### config.mk
export PLATFORM = asap7
export DESIGN_NAME = muldiv_unit
export DESIGN_NICKNAME = d
export VERILOG_FILES = /design/src/rtl/muldiv_pkg.sv /design/src/rtl/muldiv_step.sv /design/src/rtl/muldiv_unit.sv
export SDC_FILE = /design/constraint.sdc
export NUM_CORES = 1
export LEC_CHECK = 0
export ABC_AREA = 1
export BUFFER_PORTS_ARGS = -buffer_cell BUFx4_ASAP7_75t_R
export CAP_MARGIN = 15
export CORE_UTILIZATION = 42
export CORNER = TC
export CTS_BUF_LIST = BUFx4_ASAP7_75t_R BUFx8_ASAP7_75t_R BUFx16f_ASAP7_75t_R
export DETAILED_ROUTE_END_ITERATION = 12
export GPL_TIMING_DRIVEN = 0
export HOLD_SLACK_MARGIN = 6.0
export PLACE_DENSITY_LB_ADDON = 0.15
export SLEW_MARGIN = 20
export SYNTH_ARGS = -nofsm -noshare
export SYNTH_HDL_FRONTEND = slang
export SYNTH_HIERARCHICAL = 1
export SYNTH_MINIMUM_KEEP_SIZE = 0
export SYNTH_SLANG_ARGS = --single-unit
### constraint.sdc
# times in ps, capacitances in fF
create_clock -name clk -period 1350 [get_ports clk]
set_input_delay 67.5 -clock clk [delete_from_list [all_inputs] [get_ports clk]]
set_output_delay 67.5 -clock clk [all_outputs]
set_load 0.5 [all_outputs]
### src/rtl/muldiv_pkg.sv
// muldiv_pkg: shared constants and types for the HI/LO multiply/divide unit.
// The divider datapath is only built when MULDIV_DIV_EN is defined.
package muldiv_pkg;

   localparam int DEF_DATA_W    = 32;
   localparam int DEF_STEP_BITS = 1;

   typedef enum logic [1:0] {
      OP_MULT  = 2'b00,
      OP_MULTU = 2'b01,
      OP_DIV   = 2'b10,
      OP_DIVU  = 2'b11
   } op_e;

   typedef enum logic [1:0] {
      ST_IDLE = 2'b00,
      ST_RUN  = 2'b01,
      ST_DONE = 2'b10
   } state_e;

endpackage

### src/rtl/muldiv_step.sv
// muldiv_step: one RUN-cycle worth of unsigned shift-add multiply or
// restoring divide, STEP_BITS result bits per call.
// Multiply: {acc, sh} is the partial product, sh starts as the multiplier.
// Divide (only with MULDIV_DIV_EN): acc is the partial remainder, sh starts
// as the dividend and collects quotient bits from the right.
module muldiv_step
   import muldiv_pkg::*;
#(
   parameter int DATA_W    = DEF_DATA_W,
   parameter int STEP_BITS = DEF_STEP_BITS
) (
`ifdef MULDIV_DIV_EN
   input  logic              is_div,
`endif
   input  logic [DATA_W-1:0] acc_in,
   input  logic [DATA_W-1:0] sh_in,
   input  logic [DATA_W-1:0] opnd,
   output logic [DATA_W-1:0] acc_out,
   output logic [DATA_W-1:0] sh_out
);

   logic [DATA_W:0]   wide;
   logic [DATA_W-1:0] acc_v;
   logic [DATA_W-1:0] sh_v;

   // Unrolled iteration of STEP_BITS single-bit multiply/divide steps.
   always_comb begin
      acc_v = acc_in;
      sh_v  = sh_in;
      wide  = '0;
      for (int i = 0; i < STEP_BITS; i++) begin
`ifdef MULDIV_DIV_EN
         if (is_div) begin
            wide = {acc_v, sh_v[DATA_W-1]};
            sh_v = {sh_v[DATA_W-2:0], 1'b0};
            if (wide >= {1'b0, opnd}) begin
               wide    = wide - {1'b0, opnd};
               sh_v[0] = 1'b1;
            end else begin
               sh_v[0] = 1'b0;
            end
            acc_v = wide[DATA_W-1:0];
         end else begin
`endif
            if (sh_v[0]) begin
               wide = {1'b0, acc_v} + {1'b0, opnd};
            end else begin
               wide = {1'b0, acc_v};
            end
            sh_v  = {wide[0], sh_v[DATA_W-1:1]};
            acc_v = wide[DATA_W:1];
`ifdef MULDIV_DIV_EN
         end
`endif
      end
      acc_out = acc_v;
      sh_out  = sh_v;
   end

endmodule

### src/rtl/muldiv_unit.sv
// muldiv_unit: iterative MIPS-style multiply/divide unit with HI/LO registers.
// Signed operations run on magnitudes and fix the signs on the final edge.
// Define MULDIV_DIV_EN to build the divider; otherwise DIV/DIVU complete
// immediately and leave HI/LO untouched.
module muldiv_unit
   import muldiv_pkg::*;
#(
   parameter int DATA_W    = DEF_DATA_W,
   parameter int STEP_BITS = DEF_STEP_BITS
) (
   input  logic              clk,
   input  logic              reset,
   input  logic              start,
   input  logic [1:0]        op,
   input  logic [DATA_W-1:0] a,
   input  logic [DATA_W-1:0] b,
   input  logic              flush,
   input  logic              hilo_we,
   input  logic              hilo_sel,
   input  logic [DATA_W-1:0] hilo_wdata,
   output logic              busy,
   output logic              done,
   output logic              div_by_zero,
   output logic [DATA_W-1:0] hi,
   output logic [DATA_W-1:0] lo
);

   localparam int N     = DATA_W / STEP_BITS;
   localparam int CNT_W = (N > 1) ? $clog2(N) : 1;
   localparam logic [CNT_W-1:0] CNT_LAST = CNT_W'(N - 1);

   // Conditional two's-complement negate (magnitude / sign restore).
   function automatic logic [DATA_W-1:0] cneg(input logic [DATA_W-1:0] v, input logic s);
      if (s) begin
         return ~v + DATA_W'(1);
      end else begin
         return v;
      end
   endfunction

   state_e              state, state_next;
   logic [CNT_W-1:0]    cnt;
   logic [DATA_W-1:0]   acc, sh, opnd, acc_nx, sh_nx, res_hi, res_lo;
   logic [2*DATA_W-1:0] prod;
   logic                neg_lo, is_signed, div_op, last;
`ifdef MULDIV_DIV_EN
   logic                is_div, neg_hi, dbz;
   logic [DATA_W-1:0]   a_hold;
`endif

   assign is_signed = (op == OP_MULT) || (op == OP_DIV);
   assign div_op    = (op == OP_DIV) || (op == OP_DIVU);
   assign last      = (cnt == CNT_LAST);

   muldiv_step #(.DATA_W(DATA_W), .STEP_BITS(STEP_BITS)) u_step (
`ifdef MULDIV_DIV_EN
      .is_div  (is_div),
`endif
      .acc_in  (acc),
      .sh_in   (sh),
      .opnd    (opnd),
      .acc_out (acc_nx),
      .sh_out  (sh_nx)
   );

   // FSM state register.
   always_ff @(posedge clk) begin
      if (!reset) begin
         state <= ST_IDLE;
      end else begin
         state <= state_next;
      end
   end

   // Next-state logic; flush overrides everything, including a new start.
   always_comb begin
      state_next = state;
      case (state)
         ST_IDLE: begin
            if (start) begin
`ifdef MULDIV_DIV_EN
               state_next = ST_RUN;
`else
               state_next = div_op ? ST_DONE : ST_RUN;
`endif
            end else begin
               state_next = ST_IDLE;
            end
         end
         ST_RUN: begin
            if (last) begin
               state_next = ST_DONE;
            end else begin
               state_next = ST_RUN;
            end
         end
         ST_DONE: state_next = ST_IDLE;
         default: state_next = ST_IDLE;
      endcase
      if (flush) begin
         state_next = ST_IDLE;
      end else begin
         state_next = state_next;
      end
   end

   // Final HI/LO value from the last step: sign fix-up and divide-by-zero result.
   always_comb begin
      prod = {acc_nx, sh_nx};
      if (neg_lo) begin
         prod = ~prod + (2*DATA_W)'(1);
      end else begin
         prod = {acc_nx, sh_nx};
      end
      res_hi = prod[2*DATA_W-1:DATA_W];
      res_lo = prod[DATA_W-1:0];
`ifdef MULDIV_DIV_EN
      if (is_div) begin
         if (dbz) begin
            res_hi = a_hold;
            res_lo = {DATA_W{1'b1}};
         end else begin
            res_hi = cneg(acc_nx, neg_hi);
            res_lo = cneg(sh_nx, neg_lo);
         end
      end else begin
         res_hi = prod[2*DATA_W-1:DATA_W];
         res_lo = prod[DATA_W-1:0];
      end
`endif
   end

   // Datapath, HI/LO and registered status outputs.
   always_ff @(posedge clk) begin
      if (!reset) begin
         cnt         <= '0;
         acc         <= '0;
         sh          <= '0;
         opnd        <= '0;
         neg_lo      <= 1'b0;
         hi          <= '0;
         lo          <= '0;
         busy        <= 1'b0;
         done        <= 1'b0;
         div_by_zero <= 1'b0;
`ifdef MULDIV_DIV_EN
         is_div      <= 1'b0;
         neg_hi      <= 1'b0;
         dbz         <= 1'b0;
         a_hold      <= '0;
`endif
      end else begin
         busy <= (state_next == ST_RUN);
         done <= (state_next == ST_DONE);
`ifdef MULDIV_DIV_EN
         div_by_zero <= (state_next == ST_DONE) && dbz;
`else
         div_by_zero <= 1'b0;
`endif
         if ((state == ST_IDLE) && hilo_we) begin
            if (hilo_sel) begin
               hi <= hilo_wdata;
            end else begin
               lo <= hilo_wdata;
            end
         end
         if (flush) begin
            cnt <= '0;
         end else begin
            case (state)
               ST_IDLE: begin
                  cnt <= '0;
                  if (start) begin
                     acc    <= '0;
                     neg_lo <= is_signed && (a[DATA_W-1] ^ b[DATA_W-1]);
                     opnd   <= cneg(a, is_signed && a[DATA_W-1]);
                     sh     <= cneg(b, is_signed && b[DATA_W-1]);
`ifdef MULDIV_DIV_EN
                     is_div <= div_op;
                     dbz    <= div_op && (b == '0);
                     neg_hi <= div_op && is_signed && a[DATA_W-1];
                     a_hold <= a;
                     if (div_op) begin
                        opnd <= cneg(b, is_signed && b[DATA_W-1]);
                        sh   <= cneg(a, is_signed && a[DATA_W-1]);
                     end
`endif
                  end
               end
               ST_RUN: begin
                  acc <= acc_nx;
                  sh  <= sh_nx;
                  cnt <= cnt + CNT_W'(1);
                  if (last) begin
                     hi <= res_hi;
                     lo <= res_lo;
                  end
               end
               ST_DONE: cnt <= '0;
               default: cnt <= '0;
            endcase
         end
      end
   end

endmodule
==> flow_metrics.tcl, run 1 <==
set metrics [dict create \
    worst_setup_path_end_kind "register" \
    drt-pass1-iter-count 4 \
    ys_ff_latch 168 \
    ioPinCount 171 \
    final_common_cell "INVx1" \
    synthFlopType "DFFHQNx1" \
    wl_mm 6.73 \
    finalSetupViolCount 0 \
    required_ps 1431 \
    initial_core_util_pct 42.5 \
    fp.dieArea_sq_um 691 \
    finalNetCount 2550 \
    ys_top_cells_by_area "DFFHQNx1 (20%), AOI21x1 (12%), NAND2x1 (11%)" \
    antenna_left 0 \
    fin_skew_ps 23.5 \
    grt_overflow_total 0 \
    holdPathStages 3 \
    root_buffer "BUFx8" \
    cts_tree "built" \
    yosysSeqAreaShare_pct 19.8 \
    peakVddDrop_mv 1.03 \
    drive_above_1_share_pct 29.3 \
    cts_buffers 17 \
    synth_nets 2362 \
    cp-start-kind "register" \
    crit_path_cell_trace "INVx1 > NAND2x1 > INVx1 > FAx1 > NOR2x1 > AOI21x1 > OAI21x1 > NAND2x1 > AOI21x1 > XOR2x1 > AOI21x1 > NOR2x1 > NAND2x1 > NOR2x1 > NAND2x1 > NOR2x1 > AO21x1 > AND2x2 > OAI21x1 > AOI21x1" \
    grt_usage_pct 11.8 \
    async_flop_share_pct 0 \
    htree_levels 4 \
    area_growth_pct 12.4 \
    grt_pass1_vias 17513 \
    finalCritPeriodShare_pct 42.3 \
    die_h_microns 26.3 \
    worst_pin_slew_ps 99.2 \
    totalNegativeSetupSlack_ps 0 \
    place_hpwl_mm 5.83 \
    final_core_util_pct 47.8 \
    status "complete, no violations" \
    ff2ff_path_depth 20 \
    synth_area_sq_um 248 \
    cap_violations 0 \
    drc 0 \
    total_power_uw 517 \
    ys_types 42 \
    yosysWarnings 33 \
    max-slew-margin-rel_pct 69.0 \
    hold_viol 0 \
    cts_setup_buffers 0 \
    clk_latency_ps 95 \
    vias 19253 \
    mostFrequentLayoutCells "INVx1 (309), NAND2x1 (306), NOR2x1 (271), AOI21x1 (251), BUFx4 (172)" \
    power_density_nw_per_um2 1860 \
    cts_sinks 168 \
    port_buffers 169 \
    synth_top_area_cell "DFFHQNx1" \
    coreArea_sq_um 583 \
    crit_fanout 5 \
    grt_pass1_wl_mm 10.1 \
    routedWlPerCell_microns 2.55 \
    clock_path_buffers 2 \
    hold_buffers 0 \
    avgViaCountPerCell 7.30 \
    hold_class "input pin to register" \
    gp_congestion 0.624 \
    leakage_uw 0.253 \
    crit_type "register to register" \
    rsz0062_at_grt "no" \
    drtIter0Drc 248 \
    critPathArrivalTime_ps 651 \
    slowest_delay_ps 49 \
    critPathSlowestCell "DFFHQNx1" \
    std_cell_rows 89 \
    synth_cells 2257 \
    cts_resized 0 \
    slew_violations 0 \
    finalCriticalPeriod_ps 570 \
    filler_cell_count 3223 \
    dieWidth_microns 26.3 \
    fmax_mhz 1750 \
    postSynthAreaPerCell_sq_um 0.110 \
    synth_top_cell_area_share_pct 19.8 \
    grt_max_degree 17 \
    antenna_cells 0 \
    path_clk_slew_ps 14 \
]
[worst max-delay path, delay by kind of cell, from the launching register on]
family | cells | cell delay, ps
XOR/XNOR | 1 | 31
flip-flops | 1 | 49
adder cells (fa/ha/maj) | 1 | 47
buffers and inverters | 2 | 43
AND/OR/NAND/NOR | 9 | 215
AO/OA/AOI/OAI | 7 | 173
[cells in the mapped netlist, types with 2 or more instances]
| cell type | instances |
|---|---|
| BUFx3 | 18 |
| INVx2 | 17 |
| XNOR2x1 | 5 |
| AOI21x1 | 251 |
| DFFHQNx1 | 168 |
| OAI21x1 | 138 |
| NOR3x1 | 5 |
| NAND3x1 | 23 |
| OR4x1 | 4 |
| NAND2x2 | 17 |
| AOI221x1 | 4 |
| AND2x2 | 80 |
| INVx4 | 2 |
| AO21x1 | 134 |
| OA211x2 | 5 |
| AO22x1 | 4 |
| NAND2x1 | 306 |
| AND4x1 | 5 |
| NOR2x1 | 271 |
| OA21x2 | 96 |
| XOR2x2 | 96 |
| NOR2x2 | 28 |
| INVx1 | 309 |
| OR3x1 | 16 |
| BUFx2 | 89 |
| AND3x2 | 4 |
| AO32x1 | 33 |
| BUFx6f | 14 |
| AND3x1 | 54 |
| XNOR2x2 | 39 |
| XOR2x1 | 4 |
| OR2x2 | 8 |
[metrics by stage]
stage / area (sq um) / setup slack (ps) / hold slack (ps) / instances
global route: 278 / 754 / 12.4 / 2636
finish: 278 / 780 / 14.6 / 2636
detailed placement: 270 / 779 / 61.0 / 2604
floorplan: 248 / 859 / 58.8 / 2257
CTS: 278 / 774 / 8.38 / 2636
global placement: 270 / 782 / 61.2 / 2604
[sequential cells by signal, summed over array words and instances (netlist names)]
signal / flops
acc: 32
opnd: 32
busy: 1
lo: 32
neg_lo: 1
hi: 32
state: 1
cnt: 5
sh: 32
[cell families after synthesis]
group	share of synthesized area [%]
AO/OA/AOI/OAI	29.4
XOR/XNOR	9.38
adder cells (fa/ha/maj)	0.135
buffers and inverters	10.1
flip-flops	19.8
other	0.0177
AND/OR/NAND/NOR	31.2
[final timing paths]
path	from	endpoint	slack [ps]
setup / recovery	opnd[0]	hi[24]	780
hold / removal	a[28]	opnd[28]	15
setup reg to reg	opnd[0]	hi[24]	780
hold reg to reg	sh[2]	sh[2]	62
[report_power, final]
group,total [uW],switching (uW),internal (uW)
Sequential,161,2.96,158
Clock,189,69.3,119
Combinational,167,96.8,70.2
Total,517,169,348
[cell type report]
type / count / area, sq um / area share [%]
tie cells: 1 / 0.0437 / 0.0157
clock inverters: 6 / 0.860 / 0.309
plain buffers: 123 / 10.3 / 3.71
multi-input cells: 1636 / 174 / 62.3
well taps: 178 / 5.19 / 1.86
clock buffers: 26 / 7.46 / 2.68
flip-flops and latches: 168 / 49.0 / 17.6
inverters: 329 / 14.8 / 5.30
repair buffers: 169 / 17.2 / 6.20
[per-layer routing]
layer | track usage [%] | wire length (microns) | vias up
M1 | - | - | 7561
M2 | 28.9 | 2840 | 10552
M3 | 22.9 | 3140 | 1013
M4 | 3.34 | 599 | 127
M5 | 2.34 | 153 | 0
M6 | 0 | 0 | 0
M7 | 0 | 0 | -
Note: power is estimated with default switching activity, not from simulation.
==> inputs of run 2 (changes only) <==
clock period = 540 ps   (was 1350 ps; I/O delays follow)
==> run 2 against run 1 <==
Critical path depth shrank 2. Global-route usage grew 0.21 points. Cell count grew 6.8%. Combinational power grew to 2.6 times the previous value. Clock power grew 150%. Count of clock-buffer cells in the layout is the same. First-iteration DRC count grew 18%. Highest routed layer unchanged. Die area is the same. Hold slack lost 8.4 ps. Critical endpoint is now hi[30]. Register-to-register slack lost 760 ps.
==> flow_metrics.tcl, run 2 (same netlist as run 1, synthesis figures left out) <==
set metrics [dict create \
    hold_end "hi[6]" \
    rr_endpoint "hi[30]" \
    die_h_microns 26.3 \
    finalSetupViolCount 0 \
    holdPathStages 5 \
    total_power_uw 1320 \
    swShare_pct 32.6 \
    antenna_left 0 \
    root_buffer "BUFx8" \
    ioPinCount 171 \
    slowest_delay_ps 54 \
    area_growth_pct 17.9 \
    cpLargestDelayFamily "simple AND/OR/NAND/NOR gates" \
    required_ps 614 \
    routedWlPerCell_microns 2.45 \
    dieWidth_microns 26.3 \
    drtIter0Drc 292 \
    clk_latency_ps 94 \
    status "complete, no violations" \
    max-slew-margin-rel_pct 68.8 \
    hold_start "hilo_wdata[6]" \
    std_cell_rows 89 \
    cts_sinks 168 \
    final_core_util_pct 50.1 \
    worst_setup_path_end_kind "register" \
    place_hpwl_mm 5.83 \
    gp_congestion 0.624 \
    finalNetCount 2729 \
    htree_levels 4 \
    crit_path_cell_trace "INVx1 > XNOR2x2 > NOR2x1 > NAND2x1 > OAI21x1 > INVx2 > NAND2x1 > XOR2x1 > AO21x2 > NOR2x1 > NAND2x1 > NOR2x1 > NAND2x1 > NOR2x1 > AOI21x1 > AND2x2 > OAI21x1 > AOI21x1" \
    crit_type "register to register" \
    antenna_cells 0 \
    fin_skew_ps 22.7 \
    power_frac_seq_pct 30.6 \
    power_density_nw_per_um2 4510 \
    fmax_mhz 1920 \
    slew_violations 0 \
    final_common_cell "INVx1" \
    drc 0 \
    port_buffers 169 \
    cp-start-kind "register" \
    vias 20121 \
    switchingPower_uw 429 \
    p_int_uw 886 \
    grt_pass1_vias 18200 \
    leakage_uw 0.267 \
    finalCritPeriodShare_pct 96.5 \
    finalCriticalPeriod_ps 521 \
    critPathSlowestCell "DFFHQNx1" \
    cap_violations 0 \
    ff2ff_path_depth 18 \
    grt_pass1_wl_mm 10.3 \
    hold_viol 0 \
    cts_tree "built" \
    fp.dieArea_sq_um 691 \
    peakVddDrop_mv 2.58 \
    final_area_sq_um 292 \
    r2r_start "opnd[11]" \
    wl_m3_mm 3.28 \
    dpl-instance-area_sq_um 270 \
    p_comb_share_pct 33.6 \
    dp_cells 2604 \
    pre_cts_slack_ps -30.6 \
    coreArea_sq_um 583 \
    wl_mm 6.90 \
    hold_class "input pin to register" \
    drive_above_1_share_pct 34.4 \
    regToRegSetupSlack_ps 19 \
    setup_ws_ps 18.8 \
    path_buf_inv 2 \
    path_clk_slew_ps 15 \
    filler_cell_count 3216 \
    final_cell_count_no_fill 2815 \
    critPathArrivalTime_ps 595 \
    grt_max_degree 17 \
    mostFrequentLayoutCells "INVx1 (307), NAND2x1 (303), NOR2x1 (270), BUFx2 (260), AOI21x1 (251)" \
    initial_core_util_pct 42.5 \
    grt_usage_pct 12.0 \
    cts_buffers 17 \
    drt-pass1-iter-count 4 \
    power_frac_clock_pct 35.8 \
    worst_pin_slew_ps 99.9 \
    avgViaCountPerCell 7.15 \
    wl_m2_mm 2.88 \
    crit_fanout 4 \
    dr_wl_m4_microns 593 \
    grt_overflow_total 0 \
    clock_path_buffers 2 \
]
[run 2: cell count changes in the layout (fill, tap and decap cells not counted), sizes merged]
cell and delta:
BUF +179
[run 2: metal layers]
metal  share of wire, %  GRT usage, %  vias up
M1                    -             -     7919
M2                   42          29.1    11000
M3                   47          23.7     1068
M4                  8.6          3.26      134
M5                  2.2          2.26        0
M6                    0             0        0
M7                    0             0        -
[run 2: what timing repair did]
action	in CTS	in global routing
setup endpoints to repair	19	9
gates resized for setup	4	4
setup buffers	5	3
pin swaps	4	10
hold endpoints to repair	124	32
hold buffers	146	25
[run 2: power groups by stage]
| stage | Combinational, uW | Sequential [uW] | Clock (uW) |
|---|---|---|---|
| 2_1_floorplan | 327 | 413 | 0 |
| 3_3_place_gp | 414 | 413 | 0 |
| 3_5_place_dp | 416 | 414 | 0 |
| 4_1_cts | 436 | 403 | 473 |
| 5_1_grt | 459 | 403 | 486 |
| 6_report | 441 | 403 | 471 |
[run 2: worst min-delay path, delay by kind of cell]
| family | cells | cell delay, ps |
|---|---|---|
| AOI/OAI and AO/OA | 2 | 21 |
| buffers and inverters | 2 | 42 |
| and+or+nand+nor | 1 | 21 |
[run 2: per-stage QoR]
stage                     setup TNS (ps)  hold slack (ps)
final                                  0             6.25
after global routing              -0.678             6.67
after CTS                              0             6.02
after detailed placement            -260             61.0
after global placement              -216             61.2
after floorplan                        0             35.6
[run 2: how the worst max path moves through the flow]
stage               startpoint  depth (start not counted)  endpoint  slack [ps]
finish                opnd[11]                         18    hi[30]          19
global route           opnd[1]                         19    hi[30]        -0.7
global placement       opnd[0]                         21    hi[27]         -28
detailed placement     opnd[0]                         21    hi[27]         -31
CTS                    opnd[0]                         20    hi[30]           3
floorplan              opnd[0]                         21    hi[27]          49
[run 2: final cells by class]
type / instances / area, sq um / area share [%]
multi-input combinational: 1636 / 174 / 59.5
clock inverter: 6 / 0.860 / 0.295
tie: 1 / 0.0437 / 0.0150
sequential: 168 / 49.0 / 16.8
inverter: 329 / 14.8 / 5.07
tap: 178 / 5.19 / 1.78
timing repair buffer: 348 / 30.4 / 10.4
buffer: 123 / 10.3 / 3.54
clock buffer: 26 / 7.46 / 2.56
==> inputs of run 3 (changes only) <==
CORE_ASPECT_RATIO = 0.75   (was not set)
==> run 3 against run 2 <==
Cell area shrank 0.28%. Hold slack gained 2.9 ps. Sequential power is essentially flat. Critical endpoint is now hi[27]. Sequential cell count is the same. Register-to-register slack lost 7 ps. Routed wire length grew 2.1%.
==> flow_metrics.tcl, run 3 (same netlist as run 1, synthesis figures left out) <==
set metrics [dict create \
    wl_m2_mm 3.13 \
    avgViaCountPerCell 7.23 \
    clock_path_buffers 2 \
    worst_setup_path_end_kind "register" \
    critPathArrivalTime_ps 596 \
    filler_cell_count 3137 \
    dp_cells 2619 \
    grt_usage_pct 12.2 \
    dieWidth_microns 30.0 \
    drtIter0Drc 235 \
    wl_m3_mm 2.96 \
    path_clk_slew_ps 15 \
    clk_latency_ps 88 \
    cts_buffers 17 \
    finalCritPeriodShare_pct 97.7 \
    antenna_cells 0 \
    std_cell_rows 77 \
    finalSetupViolCount 0 \
    drc 0 \
    port_buffers 169 \
    hold_class "input pin to register" \
    final_common_cell "INVx1" \
    initial_core_util_pct 42.6 \
    finalCriticalPeriod_ps 528 \
    routedWlPerCell_microns 2.51 \
    ioPinCount 171 \
    antenna_left 0 \
    coreArea_sq_um 582 \
    totalNegativeSetupSlack_ps 0 \
    grt_max_degree 18 \
    pre_cts_slack_ps -52.3 \
    holdPathStages 4 \
    crit_type "register to register" \
    vias 20308 \
    grt_overflow_total 0 \
    cpLargestDelayFamily "simple AND/OR/NAND/NOR gates" \
    regToRegSetupSlack_ps 12 \
    grt_pass1_wl_mm 10.3 \
    slowest_delay_ps 54 \
    ff2ff_path_depth 19 \
    hold_slack_ps 9.15 \
    slew_violations 0 \
    mostFrequentLayoutCells "INVx1 (305), NAND2x1 (301), NOR2x1 (270), AOI21x1 (251), BUFx2 (233)" \
    leakage_uw 0.265 \
    max-slew-margin-rel_pct 70.3 \
    peakVddDrop_mv 3.13 \
    path_depth 19 \
    crit_fanout 4 \
    rsz0062_at_grt "no" \
    critPathSlowestCell "DFFHQNx1" \
    fin_skew_ps 13.2 \
    cts_tree "built" \
    hold_viol 0 \
    finalNetCount 2706 \
    setup_ws_ps 12.3 \
    dpl-instance-area_sq_um 271 \
    path_buf_inv 3 \
    final_area_sq_um 291 \
    die_h_microns 23.0 \
    crit_path_cell_trace "INVx2 > NAND2x2 > INVx2 > FAx1 > BUFx3 > NOR2x1 > OAI21x1 > OAI21x1 > XOR2x2 > AO21x1 > NOR2x1 > NAND2x1 > NOR2x1 > AND2x2 > AND2x2 > AOI21x1 > AND2x2 > OAI21x1 > AOI21x1" \
    htree_levels 4 \
    area_growth_pct 17.5 \
    final_cell_count_no_fill 2807 \
    wl_mm 7.05 \
    grt_pass1_vias 17758 \
    required_ps 609 \
    dr_wl_m4_microns 816 \
    cp-start-kind "register" \
    drt-pass1-iter-count 4 \
    worst_pin_slew_ps 95.2 \
    status "complete, no violations" \
    power_density_nw_per_um2 4400 \
    root_buffer "BUFx8" \
    drive_above_1_share_pct 33.9 \
    cts_sinks 168 \
    cap_violations 0 \
    place_hpwl_mm 6.04 \
    fmax_mhz 1890 \
    gp_congestion 0.626 \
    fp.dieArea_sq_um 692 \
]
## run 3: timing repair
action | 4_1_cts | 5_1_grt
cloned | 0 | 0
endpoints found under the setup margin | 18 | 13
endpoints found under the hold margin | 120 | 1
pin swaps | 7 | 8
gates resized for setup | 5 | 5
hold buffers | 143 | 1
setup buffers | 7 | 5
## run 3: layout make-up
type | instances | area (sq um) | area share [%]
timing repair buffer | 325 | 28.9 | 9.93
buffer | 123 | 10.3 | 3.55
sequential | 168 | 49.0 | 16.8
tap | 193 | 5.63 | 1.93
tie | 1 | 0.0437 | 0.0150
multi-input combinational | 1636 | 174 | 59.7
clock inverter | 12 | 2.48 | 0.852
inverter | 329 | 14.8 | 5.09
clock buffer | 20 | 5.98 | 2.05
## run 3: worst paths after layout
| kind | from | to |
|---|---|---|
| worst max-delay path | opnd[0] | hi[27] |
| worst min-delay path | a[0] | opnd[0] |
| worst max register to register | opnd[0] | hi[27] |
| worst min register to register | sh[2] | sh[2] |
## run 3: through the flow
stage	utilization [%]	power (uW)
floorplan	-	740
global placement	46.5	829
detailed placement	46.5	831
CTS	49.9	1280
global route	50.0	1320
finish	50.0	1280
## run 3: worst register-to-register path: cells and delay by family, from the launching register on
family / cells / stage delay [ps]
AND/OR/NAND/NOR: 8 / 191
AO/OA/AOI/OAI: 6 / 133
buffers and inverters: 3 / 63
flip-flops: 1 / 54
XOR/XNOR: 1 / 39
adder cells (fa/ha/maj): 1 / 32
## run 3: report_power, final
part / total (uW) / internal (uW) / switching, uW
registers: 403 / 395 / 7.63
clock network: 438 / 252 / 186
logic: 441 / 191 / 250
total: 1280 / 838 / 444
## run 3: per-layer routing
layer,part of all wire [%],vias up,GRT usage (%)
M1,-,7873,-
M2,44,11107,32.5
M3,42,1199,21.3
M4,12,123,4.21
M5,1.7,6,2.04
M6,0.16,0,0.116
M7,0,-,0
